===== config.mk =====
export PLATFORM = ihp-sg13g2
export DESIGN_NAME = fetch_unit_flat
export DESIGN_NICKNAME = d
export VERILOG_FILES = /design/src/rtl/fetch_pkg.sv /design/src/rtl/fetch_if.sv /design/src/rtl/fetch_queue.sv /design/src/rtl/fetch_unit.sv /design/src/flat_wrapper.sv
export SDC_FILE = /design/constraint.sdc
export NUM_CORES = 1
export LEC_CHECK = 0
export ABC_CLOCK_PERIOD_IN_PS = 2200
export CAP_MARGIN = 10
export CORE_UTILIZATION = 57
export DETAILED_ROUTE_END_ITERATION = 8
export DONT_BUFFER_PORTS = 1
export HOLD_SLACK_MARGIN = 0.08
export PLACE_DENSITY = 0.82
export SETUP_SLACK_MARGIN = 0.2
export SLEW_MARGIN = 20
export SYNTH_ARGS = -nofsm -noshare
export SYNTH_HDL_FRONTEND = slang
export SYNTH_SLANG_ARGS = --single-unit

===== constraint.sdc =====
create_clock -name clk -period 2.2 [get_ports clk]
set_clock_uncertainty 0.15 [all_clocks]
set_input_delay 0.66 -clock clk [delete_from_list [all_inputs] [get_ports clk]]
set_output_delay 0.66 -clock clk [all_outputs]
set_load 0.05 [all_outputs]

===== src/rtl/fetch_pkg.sv =====
// Shared types and constants for the dual-issue fetch stage.
package fetch_pkg;

    localparam int INSTR_BYTES = 4;
    localparam int FETCH_WIDTH = 2;

    typedef struct packed {
        logic [31:0] instr;
        logic [31:0] pc;
    } fetch_entry_t;

endpackage


===== src/rtl/fetch_if.sv =====
// Instruction-memory, redirect and decode-side signals of the fetch stage.
interface fetch_if #(
    parameter int ADDR_WIDTH = 10
);

    logic [ADDR_WIDTH-1:0] imem_addr;
    logic [31:0]           imem_instr0;
    logic [31:0]           imem_instr1;
    logic                  redirect_valid;
    logic [31:0]           redirect_pc;
    logic                  out_valid0;
    logic                  out_valid1;
    logic [31:0]           out_instr0;
    logic [31:0]           out_instr1;
    logic [31:0]           out_pc0;
    logic [31:0]           out_pc1;
    logic [1:0]            deq_count;

    modport master (
        output imem_addr,
        input  imem_instr0,
        input  imem_instr1,
        input  redirect_valid,
        input  redirect_pc,
        output out_valid0,
        output out_valid1,
        output out_instr0,
        output out_instr1,
        output out_pc0,
        output out_pc1,
        input  deq_count
    );

    modport slave (
        input  imem_addr,
        output imem_instr0,
        output imem_instr1,
        output redirect_valid,
        output redirect_pc,
        input  out_valid0,
        input  out_valid1,
        input  out_instr0,
        input  out_instr1,
        input  out_pc0,
        input  out_pc1,
        output deq_count
    );

endinterface


===== src/rtl/fetch_queue.sv =====
// Circular instruction queue accepting up to two entries and releasing up to two per cycle.
module fetch_queue
    import fetch_pkg::*;
#(
    parameter  int DEPTH = 4,
    localparam int PW    = $clog2(DEPTH),
    localparam int CW    = $clog2(DEPTH + 1)
) (
    input  logic          clk,
    input  logic          rst_n,
    input  logic          flush,
    input  logic [1:0]    push_count,
    input  fetch_entry_t  push_data0,
    input  fetch_entry_t  push_data1,
    input  logic [1:0]    pop_count,
    output fetch_entry_t  head_data0,
    output fetch_entry_t  head_data1,
    output logic [CW-1:0] count
);

    fetch_entry_t  mem [DEPTH];
    logic [PW-1:0] head;
    logic [PW-1:0] tail;

    // Storage needs no reset: validity is tracked entirely by count.
    always_ff @(posedge clk) begin
        if (push_count != 2'd0) begin
            mem[tail] <= push_data0;
        end
        if (push_count == 2'd2) begin
            mem[tail + PW'(1)] <= push_data1;
        end
    end

    always_ff @(posedge clk) begin
        if (!rst_n || flush) begin
            head  <= '0;
            tail  <= '0;
            count <= '0;
        end else begin
            head  <= head + PW'(pop_count);
            tail  <= tail + PW'(push_count);
            count <= count + CW'(push_count) - CW'(pop_count);
        end
    end

    assign head_data0 = mem[head];
    assign head_data1 = mem[head + PW'(1)];

endmodule


===== src/rtl/fetch_unit.sv =====
// Dual-issue fetch stage: owns the PC, decides how many returned words to enqueue,
// and handles back-end redirects.
module fetch_unit
    import fetch_pkg::*;
#(
    parameter int          ADDR_WIDTH  = 10,
    parameter logic [31:0] RESET_PC    = 32'h0000_0000,
    parameter int          QUEUE_DEPTH = 4
) (
    input logic     clk,
    input logic     rst_n,
    fetch_if.master bus
);

    localparam int          CW        = $clog2(QUEUE_DEPTH + 1);
    localparam logic [31:0] STEP_ONE  = 32'(INSTR_BYTES);
    localparam logic [31:0] STEP_PAIR = 32'(FETCH_WIDTH * INSTR_BYTES);

    logic [31:0]   pc;
    logic [31:0]   pc_next;
    logic [31:0]   redirect_target;
    logic [CW-1:0] count;
    logic [CW-1:0] deq_req;
    logic [CW-1:0] deq_eff;
    logic [CW:0]   free;
    logic [1:0]    push_count;
    logic [1:0]    pop_count;
    logic          at_top;
    logic          flush;
    fetch_entry_t  push_data0;
    fetch_entry_t  push_data1;
    fetch_entry_t  head_data0;
    fetch_entry_t  head_data1;

    assign bus.imem_addr   = pc[ADDR_WIDTH+1:2];
    assign at_top          = &bus.imem_addr;
    assign redirect_target = bus.redirect_pc & ~32'h3;

    // Slots released by decode this cycle are reusable by this cycle's fetch.
    assign deq_req = CW'(bus.deq_count);
    assign deq_eff = (deq_req > count) ? count : deq_req;
    assign free    = (CW+1)'(QUEUE_DEPTH) - {1'b0, count} + {1'b0, deq_eff};

    assign push_data0 = '{instr: bus.imem_instr0, pc: pc};
    assign push_data1 = '{instr: bus.imem_instr1, pc: pc + STEP_ONE};

    // The top word is fetched alone so a pair never straddles the address wrap.
    always_comb begin
        flush      = bus.redirect_valid;
        push_count = 2'd0;
        pop_count  = deq_eff[1:0];
        pc_next    = pc;
        if (bus.redirect_valid) begin
            pop_count = 2'd0;
            pc_next   = redirect_target;
        end else if (at_top) begin
            if (free >= (CW+1)'(1)) begin
                push_count = 2'd1;
                pc_next    = pc + STEP_ONE;
            end
        end else if (free >= (CW+1)'(2)) begin
            push_count = 2'd2;
            pc_next    = pc + STEP_PAIR;
        end
    end

    always_ff @(posedge clk) begin
        if (!rst_n) begin
            pc <= RESET_PC;
        end else begin
            pc <= pc_next;
        end
    end

    fetch_queue #(
        .DEPTH (QUEUE_DEPTH)
    ) u_queue (
        .clk        (clk),
        .rst_n      (rst_n),
        .flush      (flush),
        .push_count (push_count),
        .push_data0 (push_data0),
        .push_data1 (push_data1),
        .pop_count  (pop_count),
        .head_data0 (head_data0),
        .head_data1 (head_data1),
        .count      (count)
    );

    assign bus.out_valid0 = (count >= CW'(1));
    assign bus.out_valid1 = (count >= CW'(2));
    assign bus.out_instr0 = head_data0.instr;
    assign bus.out_pc0    = head_data0.pc;
    assign bus.out_instr1 = head_data1.instr;
    assign bus.out_pc1    = head_data1.pc;

    // Decode must never consume more than is presented.
    deq_legal: assert property (@(posedge clk) disable iff (!rst_n)
        !bus.redirect_valid |-> ((deq_req <= count) && (bus.deq_count != 2'd3)));

endmodule

===== src/flat_wrapper.sv =====
// flat-port wrapper written by rule: the top's interface ports become plain ports
module fetch_unit_flat import fetch_pkg::*;
#(
    parameter int          ADDR_WIDTH  = 10,
    parameter logic [31:0] RESET_PC    = 32'h0000_0000,
    parameter int          QUEUE_DEPTH = 4
)
  (clk, rst_n, bus_imem_addr, bus_imem_instr0, bus_imem_instr1, bus_redirect_valid, bus_redirect_pc, bus_out_valid0, bus_out_valid1, bus_out_instr0, bus_out_instr1, bus_out_pc0, bus_out_pc1, bus_deq_count);
  fetch_if #(.ADDR_WIDTH(ADDR_WIDTH)) bus_i ();
  input logic clk;
  input logic rst_n;
  output wire logic [$bits(bus_i.imem_addr)-1:0] bus_imem_addr;
  input wire logic [$bits(bus_i.imem_instr0)-1:0] bus_imem_instr0;
  input wire logic [$bits(bus_i.imem_instr1)-1:0] bus_imem_instr1;
  input wire logic [$bits(bus_i.redirect_valid)-1:0] bus_redirect_valid;
  input wire logic [$bits(bus_i.redirect_pc)-1:0] bus_redirect_pc;
  output wire logic [$bits(bus_i.out_valid0)-1:0] bus_out_valid0;
  output wire logic [$bits(bus_i.out_valid1)-1:0] bus_out_valid1;
  output wire logic [$bits(bus_i.out_instr0)-1:0] bus_out_instr0;
  output wire logic [$bits(bus_i.out_instr1)-1:0] bus_out_instr1;
  output wire logic [$bits(bus_i.out_pc0)-1:0] bus_out_pc0;
  output wire logic [$bits(bus_i.out_pc1)-1:0] bus_out_pc1;
  input wire logic [$bits(bus_i.deq_count)-1:0] bus_deq_count;
  assign bus_imem_addr = bus_i.imem_addr;
  assign bus_i.imem_instr0 = bus_imem_instr0;
  assign bus_i.imem_instr1 = bus_imem_instr1;
  assign bus_i.redirect_valid = bus_redirect_valid;
  assign bus_i.redirect_pc = bus_redirect_pc;
  assign bus_out_valid0 = bus_i.out_valid0;
  assign bus_out_valid1 = bus_i.out_valid1;
  assign bus_out_instr0 = bus_i.out_instr0;
  assign bus_out_instr1 = bus_i.out_instr1;
  assign bus_out_pc0 = bus_i.out_pc0;
  assign bus_out_pc1 = bus_i.out_pc1;
  assign bus_i.deq_count = bus_deq_count;
  fetch_unit #(.ADDR_WIDTH(ADDR_WIDTH), .RESET_PC(RESET_PC), .QUEUE_DEPTH(QUEUE_DEPTH)) u_core (.clk(clk), .rst_n(rst_n), .bus(bus_i));
endmodule

===== ihp-sg13g2_excerpts/config.mk =====
# Some lines of ihp-sg13g2/config.mk
# The design's config.mk overrides what is set with ?=.
export DONT_USE_CELLS += \
sg13g2_lgcp_1 \
sg13g2_sighold \
sg13g2_slgcp_1 \
sg13g2_dfrbp_2
export IO_PLACER_V ?= Metal2
export IO_PLACER_H ?= Metal3
export MIN_ROUTING_LAYER    ?= Metal2
export MAX_ROUTING_LAYER    ?= Metal5

===== ihp-sg13g2_excerpts/tech.lef =====
# Some lines of ihp-sg13g2/lef/sg13g2_tech.lef
LAYER Metal1
  TYPE ROUTING ;
  DIRECTION HORIZONTAL ;
  PITCH 0.42 ;
  WIDTH 0.16 ;
END Metal1
LAYER Metal2
  TYPE ROUTING ;
  DIRECTION VERTICAL ;
  PITCH 0.48 ;
  WIDTH 0.20 ;
END Metal2
LAYER Metal3
  TYPE ROUTING ;
  DIRECTION HORIZONTAL ;
  PITCH 0.42 ;
  WIDTH 0.20 ;
END Metal3
LAYER Metal4
  TYPE ROUTING ;
  DIRECTION VERTICAL ;
  PITCH 0.48 ;
  WIDTH 0.20 ;
END Metal4
LAYER Metal5
  TYPE ROUTING ;
  DIRECTION HORIZONTAL ;
  PITCH 0.42 ;
  WIDTH 0.20 ;
END Metal5
# Some lines of ihp-sg13g2/lef/sg13g2_stdcell.lef
SITE CoreSite
  CLASS CORE ;
  SIZE 0.48 BY 3.78 ;
END CoreSite

===== ihp-sg13g2_excerpts/setRC.tcl =====
# Some lines of ihp-sg13g2/setRC.tcl
# Resistance in kohm and capacitance in pF, per um of wire. Final timing uses extracted values instead.
set_layer_rc -layer Metal2 -resistance 2.53519E-03 -capacitance 1.69121E-04
set_layer_rc -layer Metal3 -resistance 1.54329E-03 -capacitance 1.82832E-04
set_layer_rc -layer Metal4 -resistance 6.31424E-04 -capacitance 1.66454E-04
set_layer_rc -layer Metal5 -resistance 6.84051E-04 -capacitance 8.57431E-05
set_wire_rc -signal -resistance 2.07259E-03 -capacitance 1.73072E-04
set_wire_rc -clock -resistance 2.48603E-03 -capacitance 1.44812E-04

===== ihp-sg13g2_excerpts/cells.lib =====
/* An excerpt, not the whole library; the values are those that the flow read. It holds, for a
   selection of cell families, the type with the most total area after synthesis of run 1. It also
   covers part of the worst setup path after layout of run 1. Delay tables are given for some arcs
   of that path. Where several tables fit an arc's edges, the slowest sets its delay; tables that
   set no delay on this path are left out. Further tables are examples, with their first few index
   points only. Everything else is left out. */
/* ihp-sg13g2/lib/sg13g2_stdcell_typ_1p20V_25C.lib */
library (sg13g2_stdcell_typ_1p20V_25C) {
  delay_model : table_lookup;
  capacitive_load_unit (1,pf);
  leakage_power_unit : "1pW";
  time_unit : "1ns";
  voltage_unit : "1V";
  nom_temperature : 25;
  nom_voltage : 1.2;
  operating_conditions (sg13g2_stdcell_typ_1p20V_25C) {
    process : 1;
    temperature : 25;
    voltage : 1.2;
  }
  power_lut_template (POWER_7x7ds1) {
    variable_1 : input_transition_time;
    variable_2 : total_output_net_capacitance;
  }
  lu_table_template (TIMING_DELAY_7x7ds1) {
    variable_1 : input_net_transition;
    variable_2 : total_output_net_capacitance;
  }
  power_lut_template (passive_POWER_7x1ds1) {
    variable_1 : input_transition_time;
  }
  cell (sg13g2_buf_8) {
    area : 23.5872;
    cell_leakage_power : 692.69;
    pin (X) {
      direction : "output";
      function : "A";
      max_capacitance : 2.4;
      timing () {
        related_pin : "A";
        timing_sense : positive_unate;
        timing_type : combinational;
        cell_rise (TIMING_DELAY_7x7ds1) {
          index_1 ("0.0186, 0.0966, 0.174, 0.3294, 0.6408, 1.263, 2.5074");
          index_2 ("0.001, 0.1872, 0.312, 0.5184, 0.864, 1.44, 2.4");
          values ( \
            "0.0558704, 0.128711, 0.172578, 0.244419, 0.365035, 0.565099, 0.898737", \
            "0.0936785, 0.167695, 0.211413, 0.283443, 0.403843, 0.604508, 0.938082", \
            "0.118276, 0.194256, 0.23788, 0.309986, 0.430223, 0.630608, 0.964049", \
            "0.153844, 0.234287, 0.277558, 0.348997, 0.468887, 0.668695, 1.00243", \
            "0.202884, 0.292883, 0.335451, 0.406911, 0.526009, 0.725633, 1.05896", \
            "0.269509, 0.377137, 0.419155, 0.489546, 0.608051, 0.806617, 1.13888", \
            "0.359444, 0.487487, 0.536873, 0.606497, 0.725066, 0.923544, 1.25452" \
          );
        }
      }
    }
    pin (A) {
      direction : "input";
      capacitance : 0.00856578;
    }
  }
  cell (sg13g2_dfrbpq_1) {
    area : 48.9888;
    cell_leakage_power : 510.516;
    pin (Q) {
      direction : "output";
      function : "IQ";
      max_capacitance : 0.3;
    }
    pin (CLK) {
      direction : "input";
      capacitance : 0.00276968;
      internal_power () {
        rise_power (passive_POWER_7x1ds1) {
          index_1 ("0.0186, 0.0966, 0.174");
          values ( \
            "0.0110468, 0.0106605, 0.0106869" \
          );
        }
      }
    }
    pin (D) {
      direction : "input";
      capacitance : 0.00141962;
    }
    pin (RESET_B) {
      direction : "input";
      capacitance : 0.00508666;
    }
    ff (IQ,IQN) {
      clear : "RESET_B'";
      clocked_on : "CLK";
      next_state : "D";
    }
  }
  cell (sg13g2_dfrbpq_2) {
    area : 50.8032;
    pin (Q) {
      direction : "output";
      function : "IQ";
      max_capacitance : 0.6;
      timing () {
        related_pin : "CLK";
        timing_sense : non_unate;
        timing_type : rising_edge;
        cell_rise (TIMING_DELAY_7x7ds1) {
          index_1 ("0.0186, 0.0966, 0.174, 0.3294, 0.6408, 1.263, 2.5074");
          index_2 ("0.001, 0.0468, 0.078, 0.1296, 0.216, 0.36, 0.6");
          values ( \
            "0.167479, 0.239245, 0.282804, 0.354412, 0.474129, 0.673521, 1.006", \
            "0.205028, 0.276785, 0.320311, 0.392013, 0.511729, 0.711206, 1.04357", \
            "0.230715, 0.302456, 0.345941, 0.417511, 0.537241, 0.736556, 1.0695", \
            "0.269105, 0.340814, 0.384362, 0.455974, 0.575667, 0.774967, 1.10725", \
            "0.3243, 0.396061, 0.439583, 0.511148, 0.630938, 0.830225, 1.16242", \
            "0.400433, 0.47233, 0.515871, 0.587529, 0.707205, 0.906748, 1.23883", \
            "0.502744, 0.575123, 0.618683, 0.690349, 0.810033, 1.00941, 1.34157" \
          );
        }
      }
    }
    pin (CLK) {
      direction : "input";
      capacitance : 0.00277906;
    }
    pin (D) {
      direction : "input";
      capacitance : 0.00142328;
    }
    pin (RESET_B) {
      direction : "input";
      capacitance : 0.00513072;
    }
    ff (IQ,IQN) {
      clear : "RESET_B'";
      clocked_on : "CLK";
      next_state : "D";
    }
  }
  cell (sg13g2_mux2_1) {
    area : 18.144;
    cell_leakage_power : 246.339;
    pin (X) {
      direction : "output";
      function : "(!S*A0)+(S*A1)";
      max_capacitance : 0.3;
      internal_power () {
        related_pin : "S";
        rise_power (POWER_7x7ds1) {
          index_1 ("0.0186, 0.0966, 0.174");
          index_2 ("0.001, 0.0234");
          values ( \
            "0.00907677, 0.00945737", \
            "0.00898543, 0.00934673", \
            "0.00895423, 0.00924473" \
          );
        }
      }
    }
    pin (A0) {
      direction : "input";
      capacitance : 0.00278055;
    }
    pin (A1) {
      direction : "input";
      capacitance : 0.00288461;
    }
    pin (S) {
      direction : "input";
      capacitance : 0.00505031;
    }
  }
  cell (sg13g2_mux4_1) {
    area : 38.1024;
    pin (X) {
      direction : "output";
      function : "(A0*(!S0*!S1))+(A1*(S0*!S1))+(A2*(!S0*S1))+(A3*(S0*S1))";
      max_capacitance : 0.3;
      timing () {
        related_pin : "S0";
        timing_sense : negative_unate;
        timing_type : combinational;
        when : "(A2 * !A3 * S1)";
        cell_fall (TIMING_DELAY_7x7ds1) {
          index_1 ("0.0186, 0.0966, 0.174, 0.3294, 0.6408, 1.263, 2.5074");
          index_2 ("0.001, 0.0234, 0.039, 0.0648, 0.108, 0.18, 0.3");
          values ( \
            "0.194835, 0.275779, 0.316005, 0.376246, 0.473544, 0.633285, 0.898353", \
            "0.234428, 0.315231, 0.355565, 0.416041, 0.513167, 0.672991, 0.938279", \
            "0.259685, 0.3404, 0.380296, 0.440952, 0.538142, 0.697789, 0.963171", \
            "0.296848, 0.377372, 0.417106, 0.477745, 0.574825, 0.734406, 0.999884", \
            "0.352369, 0.433161, 0.472763, 0.533236, 0.630368, 0.789764, 1.05485", \
            "0.432988, 0.514317, 0.554269, 0.61458, 0.711835, 0.871289, 1.13639", \
            "0.545097, 0.628162, 0.66899, 0.729649, 0.827378, 0.987331, 1.25271" \
          );
        }
      }
    }
    pin (A0) {
      direction : "input";
      capacitance : 0.0027824;
    }
    pin (A1) {
      direction : "input";
      capacitance : 0.00275974;
    }
    pin (A2) {
      direction : "input";
      capacitance : 0.00278105;
    }
    pin (A3) {
      direction : "input";
      capacitance : 0.00284281;
    }
    pin (S0) {
      direction : "input";
      capacitance : 0.00824878;
    }
    pin (S1) {
      direction : "input";
      capacitance : 0.00501805;
    }
  }
  cell (sg13g2_xnor2_1) {
    area : 14.5152;
    cell_leakage_power : 194.767;
    pin (Y) {
      direction : "output";
      function : "!(A^B)";
      max_capacitance : 0.3;
    }
    pin (A) {
      direction : "input";
      capacitance : 0.00562179;
    }
    pin (B) {
      direction : "input";
      capacitance : 0.00508831;
    }
  }
}

* The excerpt's cells in the synthesized netlist of run 1
** Instances and area
- dfrbpq_1 :: number 285, area of all instances 13961.8 um^2
- mux2_1 :: number 340, area of all instances 6169.0 um^2
- mux4_1 :: number 124, area of all instances 4724.7 um^2
- buf_8 :: number 44, area of all instances 1037.8 um^2
- xnor2_1 :: number 68, area of all instances 987.0 um^2
- types not in the excerpt (30) :: number 462, area of all instances 4597.6 um^2
- all cells :: number 1323, area of all instances 31478.0 um^2

* Slew, load and delay along the final worst setup path of run 1
Extracted parasitics: loads include the wires, and delays are computed at the effective capacitance, not at the whole load.
** Launch
- Path kind :: register -> output
- Clock arrival at the launching flip-flop :: 0.3069 ns
** Arc by arc
- dfrbpq_2 :: timing arc CLK to Q, edges rise to rise, wire delay to the input 0.0000 ns, input transition 0.0253 ns, load capacitance 0.0297 pF, cell delay 0.2155 ns, arrival at the output 0.5224 ns
- buf_8 :: timing arc A to X, edges rise to rise, wire delay to the input 0.0003 ns, input transition 0.0714 ns, load capacitance 0.0659 pF, cell delay 0.1059 ns, arrival at the output 0.6286 ns
- buf_8 :: timing arc A to X, edges rise to rise, wire delay to the input 0.0027 ns, input transition 0.0465 ns, load capacitance 0.0638 pF, cell delay 0.0937 ns, arrival at the output 0.7250 ns
- buf_8 :: timing arc A to X, edges rise to rise, wire delay to the input 0.0012 ns, input transition 0.0443 ns, load capacitance 0.0829 pF, cell delay 0.0997 ns, arrival at the output 0.8258 ns
- mux4_1 :: timing arc S0 to X, edges rise to fall, wire delay to the input 0.0015 ns, input transition 0.0534 ns, load capacitance 0.0576 pF, cell delay 0.3763 ns, arrival at the output 1.2036 ns
** At the end point
- Data arrival time :: 1.2048 ns
- Required time :: 1.3900 ns
- Path slack :: 0.1852 ns

==> results of run 1 <==
==> worst reg2reg max path: stages (launching register included) <==
cell,delay [ns]
dfrbpq_1,0.18
nand4_1,0.12
buf_4,0.11
or2_1,0.13
nor4_2,0.20
nand3_1,0.23
buf_1,0.20
nor4_1,0.22
xnor2_1,0.15
a21oi_1,0.08
==> Yosys cell counts <==
master	count
mux2_1	340
dfrbpq_1	285
mux4_1	124
nor2_1	91
a21oi_1	73
buf_1	72
xnor2_1	68
buf_8	44
o21ai_1	39
nand2_1	27
buf_4	25
inv_1	24
buf_2	12
nor3_2	12
buf_16	11
nand4_1	10
nand3_1	9
nor4_2	7
and4_1	6
or2_1	6
nand2b_1	5
a21oi_2	4
a221oi_1	4
and2_1	4
nor2b_1	4
nor3_1	3
nor4_1	3
a21o_1	2
a22oi_1	2
xor2_1	2
nor2_2	1
nor2b_2	1
or3_1	1
tiehi	1
tielo	1
==> per-layer routing <==
| metal | up-vias | global-route usage, % | share of wire, % |
|---|---|---|---|
| Metal3 | 385 | 17.4 | 41 |
| Metal5 | - | 0 | 0.085 |
| Metal1 | 5950 | - | - |
| Metal4 | 10 | 0.394 | 3.8 |
| Metal2 | 5773 | 29.9 | 55 |
==> final cells by class <==
class | count | area (µm²)
fill | 1965 | 14200
inverter | 24 | 131
multi-input combinational | 848 | 14900
tie | 289 | 2100
timing repair buffer | 350 | 6770
clock buffer | 50 | 2050
sequential | 285 | 14000
==> logic make-up (layout without fill, tap and decap cells) <==
group,count (synthesis),count (layout),synth area share [%]
buf+inv,188,424,8.46
other cells,2,289,0.0461
compound gates,124,124,3.75
xor+xnor,70,70,3.23
simple gates,190,190,5.56
flops,285,285,44.4
mux,464,464,34.6
==> report_power, final <==
group | internal (mW) | switching (mW)
logic | 2.38 | 2.17
registers | 8.54 | 0.702
clock network | 2.96 | 1.61
==> cells in the final DEF (no fill, tap or decap), drive strengths merged, types with 24 or more instances in the layout <==
cell type,n
buf,400
mux2,340
tiehi,285
dfrbpq,285
mux4,124
nor2,92
a21oi,77
xnor2,68
o21ai,39
nand2,27
inv,24
==> through the flow <==
step	setup TNS, ns	util [%]	hold WS, ns	std cells	power [mW]
floorplan	0	-	0.136	1610	12.0
global placement	0	66.0	0.147	1733	13.3
detailed placement	-0.305	66.0	0.155	1733	13.5
CTS	0	72.3	0.167	1810	18.2
global route	0	73.7	0.177	1846	18.9
finish	0	73.7	0.167	1846	18.4
==> registers in the layout, summed over array words and instances (netlist names) <==
| name | cells |
|---|---|
| u_core.u_queue.mem | 248 |
| u_core.u_queue.count | 3 |
| u_core.u_queue.head | 2 |
| u_core.pc | 30 |
| u_core.u_queue.tail | 2 |
==> timing repair <==
item | 4_1_cts | 5_1_grt
gates cloned | 0 | 0
setup endpoints to repair | 163 | 283
gates resized for setup | 117 | 45
setup buffers | 27 | 36
pin swaps | 1 | 5
==> path summary, 6_finish.rpt <==
kind / startpoint / end / slack, ns
min: u_core.u_queue.mem[0][11] / u_core.u_queue.mem[0][11] / 0.17
max reg2reg: u_core.pc[8] / u_core.pc[24] / 0.31
max: u_core.u_queue.head[0] / bus_out_instr0[3] / 0.19
min reg2reg: u_core.u_queue.mem[0][11] / u_core.u_queue.mem[0][11] / 0.17
==> impl_metrics.yaml, run 1 <==
setup_path:
  worst_setup_path_end_kind: "output port"
  ff2ff_path_depth: 9
  cpMostUsedCell: "buf_8"
  crit_chain: "buf_8, buf_8, buf_8, mux4_1"
  path_max_fanout: 8
  crit_buf_inv: 3
  required_ns: 1.39
  path_depth: 4
  critical_path_arrival_ns: 1.20
  crit_type: "reg -> out"
  cp-start-kind: "flop"
  max_stage_delay_ns: 0.38
  cp_slowest_cell: "mux4_1"
  cp_top_family: "multiplexers"
routing:
  vias_per_cell: 6.56
  post_drt_wl_per_cell_um: 37.4
  wl_metal3_mm: 28.1
  wl_metal4_mm: 2.64
  wl_mm: 69.0
  num_vias: 12100
  antenna_left: 0
  drc_errors: 0
  wl_metal2_mm: 38.2
  first_iter_violations: 760
  first_pass_iters: 5
global_route:
  grt_max_degree: 29
  grt_util_all_layers_pct: 11.6
  antenna_found_initial: 0
  gr-total-overflow: 0
  grt_pass1_vias: 12300
  grt_pass1_wl_mm: 98.0
sta:
  setup_viol: 0
  drv_fanout: 0
  fmaxAchievable_mhz: 496
  worst_pin_slew_ns: 0.469
  setup_ws_ns: 0.185
  drv_slew: 0
  min_period_ns: 2.01
  rsz0062_at_grt: "yes"
  hold_violations: 0
  period_share_pct: 91.6
  maxSlewHeadroom_pct: 81.3
clock_tree:
  clockRootBuffer: "buf_8"
  cts_buffer_depth: 3
  clock_latency_ns: 0.31
  h-tree-depth: 3
  cts_num_sinks: 285
  clk_pin_slew_ns: 0.03
  cts_hold_buffers: 0
  cts_tree: "built"
  cts_buffers: 45
synthesis:
  postSynthAreaPerCell_um2: 23.8
  synth_seq_cells: 285
  syn_area_um2: 31500
  yosys_warnings: 1
  synth_area_leaders: "dfrbpq_1 44%, mux2_1 20%, mux4_1 15%"
  yosysSeqAreaShare_pct: 44.4
  synth_top_area_share_pct: 44.4
  synthCells: 1323
  yosys.area.top_type: "dfrbpq_1"
  synth_cell_type_count: 35
run_status:
  status: "finished, final reports clean"
placement:
  gp_congestion: 0.558
  pre_cts_ws_ns: -0.0351
  place_area_um2: 35700
  dp_hpwl_mm: 47.7
  port_buffers: 0
layout:
  area_delta_synth_final_pct: 26.8
  drive_gt1_share_pct: 18.9
  num_antenna_cells: 0
  fin_area_um2: 39900
  fin_nets: 1944
floorplanning:
  coreArea_um2: 54100
  initial_core_util_pct: 58.2
  die_height_um: 270
  ios: 241
  dieArea_um2: 72900
  die_w_um: 270
  rows: 61
  tap_cells: 0
hold_path:
  min_path_cells: 2
  hold_class: "reg -> reg"
flow_run:
  maxCapViolations: 0
power_and_ir_drop:
  peakVddDrop_mv: 3.89
  power_density_nw_per_um2: 460
  leakage_nw: 1320
No activity file was read; power rests on OpenSTA's default activity.
==> run 2: changes to the inputs <==
- ABC_CLOCK_PERIOD_IN_PS: 2200 -> 1900
- CORE_ASPECT_RATIO: unset -> 0.8
- CORE_UTILIZATION: 57 -> 60
- SETUP_SLACK_MARGIN: 0.2 -> 0.3
- clock period: 2.2 -> 1.9 ns (I/O delays scaled with it)
==> impl_metrics.yaml, run 2 (synthesized netlist as in run 1, its figures left out) <==
flow_run:
  maxCapViolations: 0
sta:
  worst_pin_slew_ns: 0.394
  drv_fanout: 0
  hold_violations: 0
  setup_ws_ns: -0.222
  period_share_pct: 112
  fmaxAchievable_mhz: 471
  maxSlewHeadroom_pct: 84.3
  rsz0062_at_grt: "yes"
  setup_tns_ns: -35.07
  drv_slew: 0
  hold_ws_ns: 0.175
  setup_viol: 384
  min_period_ns: 2.12
power_and_ir_drop:
  pwr-share-clk_pct: 23.6
  pwr-share-seq_pct: 47.7
  power_frac_comb_pct: 28.7
  power_density_nw_per_um2: 501
  peakVddDrop_mv: 10.3
  leakage_nw: 988
  p_sw_share_pct: 26.0
  p_total_mw: 22.9
  p_int_mw: 16.9
  p_switching_mw: 5.94
placement:
  port_buffers: 0
  dp_hpwl_mm: 50.1
  place_area_um2: 37500
  gp_congestion: 0.549
setup_path:
  r2r_start: "u_core.pc[10]"
  max_stage_delay_ns: 0.21
  path_max_fanout: 7
  worst_setup_path_end_kind: "flop"
  ff2ff_path_depth: 13
  ff2ff_setup_slack_ns: -0.22
  crit_buf_inv: 7
  cpMostUsedCell: "buf_2"
  crit_chain: "nand4_1, buf_2, nor3_2, a221oi_1, buf_2, buf_1, o21ai_1, a21oi_2, buf_8, buf_16, buf_2, buf_8, a21oi_1"
  r2r-end: "u_core.u_queue.mem[2][5]"
  critical_path_arrival_ns: 2.15
  cp-start-kind: "flop"
  required_ns: 1.93
  cp_slowest_cell: "nand4_1"
  crit_type: "reg -> reg"
  cp_top_family: "buffers and inverters"
layout:
  final_core_util_pct: 89.3
  regMostFlops: "u_core.u_queue.mem"
  area_delta_synth_final_pct: 45.1
  n_fill_cell: 1100
  fin_area_um2: 45700
  top_regs: "u_core.u_queue.mem x248, u_core.pc x30, u_core.u_queue.count x3"
  layout_common_cells: "340 x mux2_1, 285 x tiehi, 277 x dfrbpq_1"
  num_antenna_cells: 0
  drive_gt1_share_pct: 29.3
  final_common_cell: "mux2_1"
  fin_nets: 2111
  largest_reg_flops: 248
run_status:
  status: "complete, but fails checks"
  violations: "negative setup slack"
clock_tree:
  clockRootBuffer: "buf_8"
  cts_tree: "built"
  cts_num_sinks: 285
  h-tree-depth: 3
  clock_latency_ns: 0.31
  clk_pin_slew_ns: 0.03
  cts_buffers: 45
  cts_buffer_depth: 3
global_route:
  gr-total-overflow: 0
  grt_max_degree: 29
  grt_util_all_layers_pct: 14.8
  antenna_found_initial: 0
  grt_pass1_vias: 13700
  grt_pass1_wl_mm: 118
routing:
  num_vias: 14700
  wl_metal4_mm: 8.85
  drc_errors: 0
  wl_metal3_mm: 36.1
  wl_mm: 95.2
  vias_per_cell: 7.30
  wl_metal2_mm: 50.0
  antenna_left: 0
  first_pass_iters: 7
  first_iter_violations: 1481
  post_drt_wl_per_cell_um: 47.3
floorplanning:
  die_height_um: 240
  die_w_um: 291
  dieArea_um2: 69800
  rows: 53
  coreArea_um2: 51200
  ios: 241
  initial_core_util_pct: 61.5
  tap_cells: 0
hold_path:
  min_path_cells: 2
  hold_class: "reg -> reg"
  hold-path-endpoint: "u_core.u_queue.mem[0][5]"
  worstHoldStart: "u_core.u_queue.mem[0][5]"
==> run 2: cell count changes in the layout (fill, tap and decap cells not counted), moves of 6 or more <==
cell / change
buf_4: -24
a21oi_1: -43
buf_1: +31
buf_2: +18
dfrbpq_2: +6
a21oi_2: +43
nor2_2: +44
dfrbpq_1: -6
nor2_1: -44
buf_8: +55
buf_16: +87
==> run 2: per-stage QoR <==
step / std cells / setup slack, ns
floorplan: 1610 / -0.153
global placement: 1783 / -0.230
detailed placement: 1784 / -0.257
CTS: 1927 / -0.0578
global route: 2013 / -0.261
finish: 2013 / -0.222
==> run 2: cell type report <==
class	count	area, µm²	share of cell area, %
Clock buffer	50	2050	4.49
Multi-Input combinational cell	848	15400	33.6
Timing Repair Buffer	517	12100	26.4
Sequential cell	285	14000	30.6
Tie cell	289	2100	4.59
Inverter	24	136	0.298
==> run 2: tightest hold or removal path, delay by kind of cell, from the launching register on <==
family	cells	cell delay, ns
simple gates	1	0.07
flops	1	0.19
compound gates	1	0.03
==> run 2: timing repair <==
| item | 4_1_cts | 5_1_grt |
|---|---|---|
| hold endpoints to repair | 0 | 0 |
| setup buffers | 93 | 86 |
| cloned | 0 | 0 |
| pin swaps | 58 | 51 |
| hold buffers | 0 | 0 |
| resized for setup | 277 | 180 |
| setup endpoints to repair | 410 | 416 |
==> run 2: per-layer routing <==
layer   GRT usage (%)  share of wire (%)  up-vias
Metal5              0               0.20        -
Metal3           21.0                 38     1005
Metal1              -                  -     6282
Metal4           1.37                9.3       27
Metal2           38.8                 53     7390
==> run 2: power by group through the flow <==
| stage | combinational (mW) | sequential (mW) | clock [mW] |
|---|---|---|---|
| after CTS | 5.98 | 10.7 | 5.24 |
| after global placement | 5.35 | 10.6 | 0 |
| final | 6.57 | 10.9 | 5.40 |
| after floorplan | 3.64 | 10.4 | 0 |
| after global routing | 6.78 | 11.0 | 5.55 |
| after detailed placement | 5.45 | 10.7 | 0 |
==> run 2: how the worst max path moves through the flow <==
| stage | start | end | slack, ns | cells past startpoint |
|---|---|---|---|---|
| 6_report | u_core.pc[10] | u_core.u_queue.mem[2][5] | -0.22 | 13 |
| 3_5_place_dp | bus_deq_count[0] | u_core.u_queue.mem[2][6] | -0.26 | 10 |
| 3_3_place_gp | bus_deq_count[0] | u_core.u_queue.mem[2][58] | -0.23 | 9 |
| 4_1_cts | u_core.u_queue.head[0] | bus_out_pc0[14] | -0.06 | 5 |
| 5_1_grt | u_core.u_queue.count[0] | u_core.u_queue.mem[0][41] | -0.26 | 11 |
| 2_1_floorplan | bus_deq_count[0] | u_core.u_queue.mem[2][21] | -0.15 | 11 |
